File: src/rtl/arf_commit_sched.sv
// Retire-side ARF write sequencer: in-order commit queue, dual-port drain,
// same-register collision squash, p0 filtering, flush and drain hold.
module arf_commit_sched #(
   parameter int AR_SIZE = 6,
   parameter int DATA_W  = 32,
   parameter int QDEPTH  = 8
) (
   input  logic                         clk,
   input  logic                         rstn,
   input  logic                         flush,
   input  logic                         drain_en,
   input  logic [1:0]                   rt_valid,
   input  logic [AR_SIZE-1:0]           rt_addr0,
   input  logic [AR_SIZE-1:0]           rt_addr1,
   input  logic [AR_SIZE-1:0]           rt_old0,
   input  logic [AR_SIZE-1:0]           rt_old1,
   input  logic [DATA_W-1:0]            rt_data0,
   input  logic [DATA_W-1:0]            rt_data1,
   output logic                         rt_ready,
   output logic [AR_SIZE-1:0]           wr_addr1,
   output logic [AR_SIZE-1:0]           wr_addr2,
   output logic [AR_SIZE-1:0]           wr_old1,
   output logic [AR_SIZE-1:0]           wr_old2,
   output logic [DATA_W-1:0]            wr_data1,
   output logic [DATA_W-1:0]            wr_data2,
   output logic                         wr_en,
   output logic [$clog2(QDEPTH):0]      q_count,
   output logic                         q_empty,
   output logic [31:0]                  commit_cnt
);

   localparam int PW = $clog2(QDEPTH);
   localparam int CW = PW + 1;

   logic [AR_SIZE-1:0] addr_mem [QDEPTH];
   logic [AR_SIZE-1:0] old_mem  [QDEPTH];
   logic [DATA_W-1:0]  data_mem [QDEPTH];

   logic [PW-1:0]      wr_ptr_q, wr_ptr_d;
   logic [PW-1:0]      rd_ptr_q, rd_ptr_d;
   logic [CW-1:0]      cnt_q, cnt_d;
   logic [31:0]        commit_q, commit_d;

   logic               wr_en_q, wr_en_d;
   logic [AR_SIZE-1:0] wr_addr1_q, wr_addr1_d;
   logic [AR_SIZE-1:0] wr_addr2_q, wr_addr2_d;
   logic [AR_SIZE-1:0] wr_old1_q, wr_old1_d;
   logic [AR_SIZE-1:0] wr_old2_q, wr_old2_d;
   logic [DATA_W-1:0]  wr_data1_q, wr_data1_d;
   logic [DATA_W-1:0]  wr_data2_q, wr_data2_d;

   logic               push0, push1;
   logic               do_push, do_pop, two_pop, coll;
   logic               we0, we1;
   logic [CW-1:0]      n_push, n_pop;
   logic [PW-1:0]      rd1, wp1;
   logic [AR_SIZE-1:0] e0_addr, e1_addr, e0_old, e1_old;
   logic [DATA_W-1:0]  e0_data, e1_data;
   logic [AR_SIZE-1:0] f_addr, f_old;
   logic [DATA_W-1:0]  f_data;

   // Room for a full retire pair depends only on the registered count.
   assign rt_ready = (cnt_q <= CW'(QDEPTH - 2));

   // Push/pop decisions, pointer/count update and next registered outputs.
   always_comb begin
      push0   = rt_valid[0] && (rt_addr0 != '0);
      push1   = rt_valid[1] && (rt_addr1 != '0);
      do_push = rt_ready && !flush;
      do_pop  = drain_en && !flush && (cnt_q != '0);
      two_pop = (cnt_q >= CW'(2));
      rd1     = rd_ptr_q + PW'(1);
      wp1     = wr_ptr_q + PW'(1);

      e0_addr = addr_mem[rd_ptr_q];
      e0_old  = old_mem[rd_ptr_q];
      e0_data = data_mem[rd_ptr_q];
      e1_addr = addr_mem[rd1];
      e1_old  = old_mem[rd1];
      e1_data = data_mem[rd1];
      coll    = two_pop && (e0_addr == e1_addr);

      // slot1 alone is compacted into the first free entry
      f_addr  = push0 ? rt_addr0 : rt_addr1;
      f_old   = push0 ? rt_old0  : rt_old1;
      f_data  = push0 ? rt_data0 : rt_data1;
      we0     = do_push && (push0 || push1);
      we1     = do_push && push0 && push1;

      n_push  = '0;
      if (do_push)
         n_push = CW'(push0) + CW'(push1);
      n_pop   = '0;
      if (do_pop)
         n_pop = two_pop ? CW'(2) : CW'(1);

      wr_ptr_d = wr_ptr_q + n_push[PW-1:0];
      rd_ptr_d = rd_ptr_q + n_pop[PW-1:0];
      cnt_d    = cnt_q + n_push - n_pop;
      if (flush) begin
         wr_ptr_d = '0;
         rd_ptr_d = '0;
         cnt_d    = '0;
      end

      wr_en_d    = do_pop;
      wr_addr1_d = '0;
      wr_addr2_d = '0;
      wr_old1_d  = wr_old1_q;
      wr_old2_d  = wr_old2_q;
      wr_data1_d = wr_data1_q;
      wr_data2_d = wr_data2_q;
      if (do_pop) begin
         wr_addr1_d = coll ? '0 : e0_addr;
         wr_old1_d  = e0_old;
         wr_data1_d = e0_data;
         wr_addr2_d = two_pop ? e1_addr : '0;
         wr_old2_d  = two_pop ? e1_old  : '0;
         wr_data2_d = two_pop ? e1_data : '0;
      end

      commit_d = commit_q
               + 32'(wr_addr1_d != '0)
               + 32'(wr_addr2_d != '0);
   end

   // Queue storage; contents need no reset since count gates every read.
   always_ff @(posedge clk) begin
      if (we0) begin
         addr_mem[wr_ptr_q] <= f_addr;
         old_mem[wr_ptr_q]  <= f_old;
         data_mem[wr_ptr_q] <= f_data;
      end
      if (we1) begin
         addr_mem[wp1] <= rt_addr1;
         old_mem[wp1]  <= rt_old1;
         data_mem[wp1] <= rt_data1;
      end
   end

   // Pointers, occupancy, counters and registered ARF write outputs.
   always_ff @(posedge clk or negedge rstn) begin
      if (!rstn) begin
         wr_ptr_q   <= '0;
         rd_ptr_q   <= '0;
         cnt_q      <= '0;
         commit_q   <= '0;
         wr_en_q    <= 1'b0;
         wr_addr1_q <= '0;
         wr_addr2_q <= '0;
         wr_old1_q  <= '0;
         wr_old2_q  <= '0;
         wr_data1_q <= '0;
         wr_data2_q <= '0;
      end else begin
         wr_ptr_q   <= wr_ptr_d;
         rd_ptr_q   <= rd_ptr_d;
         cnt_q      <= cnt_d;
         commit_q   <= commit_d;
         wr_en_q    <= wr_en_d;
         wr_addr1_q <= wr_addr1_d;
         wr_addr2_q <= wr_addr2_d;
         wr_old1_q  <= wr_old1_d;
         wr_old2_q  <= wr_old2_d;
         wr_data1_q <= wr_data1_d;
         wr_data2_q <= wr_data2_d;
      end
   end

`ifndef SYNTHESIS
   // Occupancy can never exceed the queue depth.
   always_ff @(posedge clk) begin
      if (rstn)
         assert (cnt_q <= CW'(QDEPTH));
   end
`endif

   assign wr_en      = wr_en_q;
   assign wr_addr1   = wr_addr1_q;
   assign wr_addr2   = wr_addr2_q;
   assign wr_old1    = wr_old1_q;
   assign wr_old2    = wr_old2_q;
   assign wr_data1   = wr_data1_q;
   assign wr_data2   = wr_data2_q;
   assign q_count    = cnt_q;
   assign q_empty    = (cnt_q == '0);
   assign commit_cnt = commit_q;

endmodule

File: config.mk
export PLATFORM = ihp-sg13g2
export DESIGN_NAME = arf_commit_sched
export DESIGN_NICKNAME = d
export VERILOG_FILES = /design/src/rtl/arf_commit_sched.sv
export SDC_FILE = /design/constraint.sdc
export NUM_CORES = 1
export LEC_CHECK = 0
export ABC_AREA = 1
export BUFFER_PORTS_ARGS = -buffer_cell sg13g2_buf_4
export CELL_PAD_IN_SITES_DETAIL_PLACEMENT = 0
export CELL_PAD_IN_SITES_GLOBAL_PLACEMENT = 1
export CORE_MARGIN = 35
export CORE_UTILIZATION = 43
export CTS_CLUSTER_SIZE = 4
export DETAILED_ROUTE_END_ITERATION = 10
export GPL_TIMING_DRIVEN = 0
export PLACE_DENSITY_LB_ADDON = 0.08
export RECOVER_POWER = 25
export REMOVE_ABC_BUFFERS = 1
export SLEW_MARGIN = 20
export SYNTH_ARGS = -nofsm -noshare
export SYNTH_HDL_FRONTEND = slang
export SYNTH_SLANG_ARGS = --single-unit
File: constraint.sdc
create_clock -name clk -period 2.9 [get_ports clk]
set_input_delay 0.29 -clock clk [delete_from_list [all_inputs] [get_ports clk]]
set_output_delay 0.29 -clock clk [all_outputs]
set_load 0.01 [all_outputs]
==> results of run 1 <==
[report_power, final]
group	switching (µW)	internal, µW
clock	3120	8850
combinational	3770	2590
sequential	1210	12600
[flip-flops by register name (all words and copies together), names as in the netlist, 32 cells and up]
name / flops
commit_cnt: 32
data_mem: 256
old_mem: 48
addr_mem: 48
wr_data2: 32
wr_data1: 32
[path summary, 6_finish.rpt]
kind / cells after the start / start / to / slack, ps
min in group asynchronous: 3 / rstn / wr_data2[5] / 760
min reg2reg: 2 / wr_old2[2] / wr_old2[2] / 290
max reg2reg: 37 / rd_ptr_q[0] / commit_cnt[30] / -650
max: 37 / rd_ptr_q[0] / commit_cnt[30] / -650
min: 3 / rt_data1[21] / data_mem[0][21] / 110
max in group asynchronous: 6 / rstn / wr_data1[6] / 1400
[worst max-delay path, delay by kind of cell, from the launching register on]
kind                   cells  cell delay [ps]
AOI/OAI and AO/OA          2              140
DFF                        1              190
and+or+nand+nor           22             1940
buffers and inverters     13             1170
[synthesized netlist by cell type]
library cell / instances
a21o_1: 9
a21oi_1: 84
a21oi_2: 1
a221oi_1: 25
a22oi_1: 550
and2_1: 7
and3_1: 2
buf_1: 284
buf_16: 3
buf_2: 6
buf_4: 16
buf_8: 15
dfrbpq_1: 483
inv_1: 428
inv_2: 2
inv_4: 1
inv_8: 2
mux2_1: 11
nand2_1: 262
nand2_2: 14
nand2b_1: 31
nand3_1: 226
nand4_1: 28
nor2_1: 109
nor2_2: 5
nor2b_1: 23
nor3_1: 23
nor3_2: 5
nor4_1: 2
o21ai_1: 481
or2_1: 1
or4_1: 1
tiehi: 1
xnor2_1: 12
xor2_1: 10
[placed cells by master, fill, tap and decap left out, types with 82 or more instances in the layout]
cell	instances
buf_4	151
buf_16	187
nand3_1	226
a22oi_1	550
buf_1	576
nand2_1	243
a21oi_1	82
nor2_1	90
o21ai_1	481
inv_1	425
dfrbpq_1	480
tiehi	352
[logic make-up after synthesis]
logic type	after synthesis
AO/OA/AOI/OAI	1150
flip-flops	483
other	1
AND/OR/NAND/NOR	739
XOR/XNOR	22
buffers and inverters	757
multiplexers	11
[area by class of cell]
class                           count  area, µm²  area share, %
Sequential cell                   483      23670          37.39
Multi-Input combinational cell   1922      18500          29.23
Timing Repair Buffer              831       8083          12.77
Clock buffer                      177       8029          12.68
Tie cell                          352       2555          4.036
Inverter                          433       2460          3.887
Clock inverter                      1      5.443       0.008599
[stage by stage]
stage | cell area [µm²] | cells | setup slack (ps) | power, µW | util, %
2_1_floorplan | 46900 | 3190 | -2691 | 17030 | -
3_3_place_gp | 50090 | 3410 | -7341 | 19560 | 46.53
3_5_place_dp | 53370 | 3861 | -4051 | 19710 | 49.57
4_1_cts | 63940 | 4255 | -638.6 | 32270 | 59.38
5_1_grt | 63300 | 4199 | -953.2 | 33290 | 58.79
6_report | 63300 | 4199 | -654.7 | 32150 | 58.79
[metal layers]
metal	wire (µm)	share of wire (%)	GRT usage, %	vias to the layer above
Metal3	74780	44	21.35	1884
Metal1	-	-	-	13148
Metal5	1096	0.64	0.1350	-
Metal4	16750	9.8	1.679	99
Metal2	77620	46	31.74	13633
[what timing repair did]
item / CTS / global route
setup endpoints to repair: 386 / 192
gates resized for setup: 182 / 96
endpoints found under the hold margin: 3 / 0
pin swaps: 28 / 33
setup buffers: 304 / 40
hold buffers: 1 / 0
==> out/metrics.cfg, run 1 <==
[setup_path]
slowest_delay_ps = 190
critPathArrivalTime_ps = 3830
cp-end-kind = register
path_common_cell = nand2_2
path_class = reg2reg
crit_path_top_delay_cell = dfrbpq_2
worstPathRequired_ps = 3180
crit_path_max_fanout = 8
worstSetupStartpointType = register

[routing]
ant_nets = 0
vias_per_cell = 6.850
drt_iter0_markers = 2846
avgRoutedWirePerCell_um = 40.55
wirelength_um = 170300
first_pass_iters = 5
dr_total_vias = 28764
drc = 0

[min_path]
hold_class = in2reg

[logic_synthesis]
post_synth_xor_area_fraction_pct = 0.6770
synth_top_area_share_pct = 50.16
yosysWarnings = 1
netlist_area_um2 = 47190
synth-seq-cells = 483
yosysTopAreaCell = dfrbpq_1
yosysUniqueCellTypes = 35
synth_seq_area_share_pct = 50.16
synth_comb_area_leader = compound AO/OA/AOI/OAI gates
avgSynthCellArea_um2 = 14.92
synthSimpleGateAreaFrac_pct = 13.08
muxShareOfSynthArea_pct = 0.4231
syn_inst = 3163
synth-compound-area-share_pct = 24.56
synth.area.top_cells = dfrbpq_1, a22oi_1, o21ai_1

[sta]
setup_viol = 22
slew_headroom_pct = 81.23
fin_skew_ps = 9.413
fmax_mhz = 281.3
fin_ws_ps = -654.7
timing.hold.ws_ps = 110.9
drv_fanout = 1
rsz0062_at_grt = true
tightest_slew_ps = 470.6
final_period_minus_worst_setup_slack_ps = 3555
hold_viol_final = 0
drv_slew = 0
tns_ps = -10060
fin_crit_sh_pct = 122.6

[global_routing]
grt_usage_pct = 13.45
antenna_found_initial = 1
grt_pass1_vias = 27628
grt_max_degree = 17
gr-total-overflow = 0
grt_pass1_wl_um = 238600

[finish]
syn_to_final_growth_pct = 34.13
diodes = 0
nNetsFinal = 4287
fillers = 5806
drive_gt1_share_pct = 12.29

[place]
dp_hpwl_um = 124900
placement.io_buffers = 220
place_congestion = 0.5124

[clocking]
cts_buffers = 170
clock_tree.buffer_depth = 4
root_buffer = buf_16
cts_tree = done
htree_levels = 5
worstSkewPairLatency_ps = 400
clk_pin_slew_worst_paths_ps = 20
clock-sinks = 483

[pwr]
vdd_drop_max_mv = 11.59
cellPowerDensity_nw_per_um2 = 507.8
power.leakage_uw = 3.239

[die]
core_region_area_um2 = 107700
rows = 86
boundaryPins = 221
start_util_pct = 43.83
taps = 0
dieArea_um2 = 161000
die_w_um = 401.3
die_h_um = 401.3

[status]
failed_checks = max-fanout violations, negative setup slack
status = finished with violations

[job]
max_cap_violations = 0

No activity file was read; power rests on OpenSTA's default activity.
==> run 2: changes to the inputs <==
Settings changed: PLACE_DENSITY set to 0.78, PLACE_DENSITY_LB_ADDON 0.08 to unset.
==> run 2 against run 1 <==
Core utilization fell by 1.1 points. Register-to-register slack better by 170 ps. Sequential power about the same. Critical path type unchanged. Largest power group unchanged. Clock-buffer cell count stayed put. Critical endpoint is now commit_cnt[26]. The run still ends with max-fanout violations, negative setup slack unresolved.
==> out/metrics.cfg, run 2 (synthesis gave the netlist of run 1 again) <==
[routing]
avgRoutedWirePerCell_um = 40.69  ; +0.36%
first_pass_iters = 5  ; unchanged
dr_total_vias = 28544  ; -0.76%
dr_wl_metal3_um = 73680  ; -1.5%
routed-wl-metal4_um = 19320  ; +15%
ant_nets = 0  ; unchanged
wirelength_um = 166800  ; -2.0%
vias_per_cell = 6.962  ; +1.6%
top_layer_used = Metal5
drt_iter0_markers = 2797  ; -1.7%
metal2Wirelength_um = 72820  ; -6.2%
drc = 0  ; unchanged

[pwr]
total_power_uw = 31920  ; -0.71%
power.leakage_uw = 3.318  ; +2.4%
cellPowerDensity_nw_per_um2 = 514.0  ; +1.2%
vdd_drop_max_mv = 10.69  ; -7.8%

[die]
taps = 0  ; unchanged
start_util_pct = 43.83  ; unchanged
rows = 86  ; unchanged
boundaryPins = 221  ; unchanged
die_w_um = 401.3  ; unchanged
core_region_area_um2 = 107700  ; unchanged
dieArea_um2 = 161000  ; unchanged
die_h_um = 401.3  ; unchanged

[clocking]
clock-sinks = 483  ; unchanged
cts_buffers = 170  ; unchanged
cts_tree = done
clock_tree.buffer_depth = 4  ; unchanged
htree_levels = 5  ; unchanged
root_buffer = buf_16
clk_pin_slew_worst_paths_ps = 20  ; about the same
worstSkewPairLatency_ps = 410  ; about the same

[global_routing]
antenna_found_initial = 1  ; unchanged
grt_pass1_wl_um = 232800  ; -2.5%
grt_usage_pct = 13.05  ; -0.40 points
grt_pass1_vias = 27199  ; -1.6%
grt_max_degree = 17  ; unchanged
gr-total-overflow = 0  ; unchanged

[setup_path]
cp_top_family = simple AND/OR/NAND/NOR gates
critPathArrivalTime_ps = 3670  ; -160 ps
worstSetupStartpointType = register
crit_path_max_fanout = 8  ; unchanged
slowest_delay_ps = 220  ; +30 ps
r2r-start = rd_ptr_q[0]
worstPathRequired_ps = 3180  ; about the same
path_class = reg2reg
rrSetupSlack_ps = -490  ; +170 ps
ff2ff_path_depth = 32  ; -14%
crit_buf_inv = 9  ; -4
path_common_cell = nand4_1
timing.rr.end = commit_cnt[26]
cp-end-kind = register
crit_path_top_delay_cell = dfrbpq_2

[finish]
mostFrequentLayoutCells = a22oi_1, buf_1, o21ai_1
final_core_util_pct = 57.67  ; -1.1 points
drive_gt1_share_pct = 11.57  ; -0.72 points
largest_reg_flops = 256  ; unchanged
layout_commonest_cell = a22oi_1
nNetsFinal = 4186  ; -2.4%
largest-register = data_mem
largestRegisters = data_mem: 256 flops, addr_mem: 48 flops, old_mem: 48 flops
final_area_um2 = 62090  ; -1.9%
syn_to_final_growth_pct = 31.57

[sta]
final_period_minus_worst_setup_slack_ps = 3387  ; -167.7 ps
fmax_mhz = 295.2  ; +5.0%
fin_skew_ps = 11.27  ; +1.858 ps
rsz0062_at_grt = true
drv_fanout = 1  ; unchanged
setup_viol = 14  ; -36%
tightest_slew_ps = 444.7  ; -25.84 ps
tns_ps = -4037  ; +6019 ps
fin_ws_ps = -487.0  ; +167.7 ps
drv_slew = 0  ; unchanged
hold_viol_final = 0  ; unchanged
fin_crit_sh_pct = 116.8  ; -5.8 points
slew_headroom_pct = 82.26  ; +1.0 points

[min_path]
hold_end = data_mem[3][20]
holdPathStages = 3  ; unchanged
hold_start = rt_data1[20]
hold_class = in2reg

[status]
status = finished with violations
failed_checks = max-fanout violations, negative setup slack

[place]
placement.io_buffers = 220  ; unchanged
place_congestion = 0.5218  ; +1.8%
place_area_um2 = 53290  ; -0.14%
dp_hpwl_um = 121300  ; -2.9%

[job]
max_cap_violations = 0  ; unchanged

## run 2: cell types whose count changed in the layout (fill, tap and decap cells not counted), sizes merged
cell / previous run / this run
antennanp: 0 / 2
buf: 1006 / 905
## run 2: worst max-delay path by stage
| stage | start | cells past startpoint | slack [ps] | to |
|---|---|---|---|---|
| CTS | rd_ptr_q[0] | 32 | -500 | commit_cnt[30] |
| finish | rd_ptr_q[0] | 32 | -490 | commit_cnt[26] |
| global placement | drain_en | 20 | -6920 | commit_cnt[30] |
| detailed placement | rd_ptr_q[2] | 33 | -3200 | commit_cnt[29] |
| global route | rd_ptr_q[1] | 30 | -690 | commit_cnt[30] |
| floorplan | drain_en | 18 | -2690 | commit_cnt[29] |
## run 2: what timing repair did
item / in CTS / in global routing
endpoints found under the hold margin: 2 / 0
pin swaps: 24 / 24
hold buffers: 1 / 0
gates resized for setup: 164 / 50
setup buffers: 101 / 22
endpoints found under the setup margin: 320 / 178
## run 2: cell type report
cell class                      count  area (µm²)
Clock inverter                      1       5.443
Timing Repair Buffer              730        6949
Multi-Input combinational cell   1922       18440
Sequential cell                   483       23670
Clock buffer                      177        8029
Fill cell                        5728       45580
Antenna cell                        2       10.89
Inverter                          433        2431
Tie cell                          352        2555
## run 2: stage by stage
step	hold slack (ps)	setup slack, ps	std cells
global placement	286.2	-6917	3410
detailed placement	291.9	-3199	3851
finish	105.3	-487.0	4100
CTS	44.47	-501.7	4104
floorplan	288.1	-2691	3190
global route	36.05	-691.5	4100
## run 2: worst min-delay path, cell delays in order
cell,delay [ps]
buf_4,60
a22oi_1,70
o21ai_1,50
## run 2: power breakdown
part / internal (µW) / switching [µW]
clock network: 8850 / 3160
logic: 2370 / 3680
registers: 12600 / 1250
total: 23800 / 8090
## run 2: per-layer routing
layer | up-vias | GRT usage [%]
Metal1 | 12979 | -
Metal5 | - | 0.06962
Metal2 | 13325 | 29.84
Metal3 | 2112 | 21.03
Metal4 | 128 | 2.278
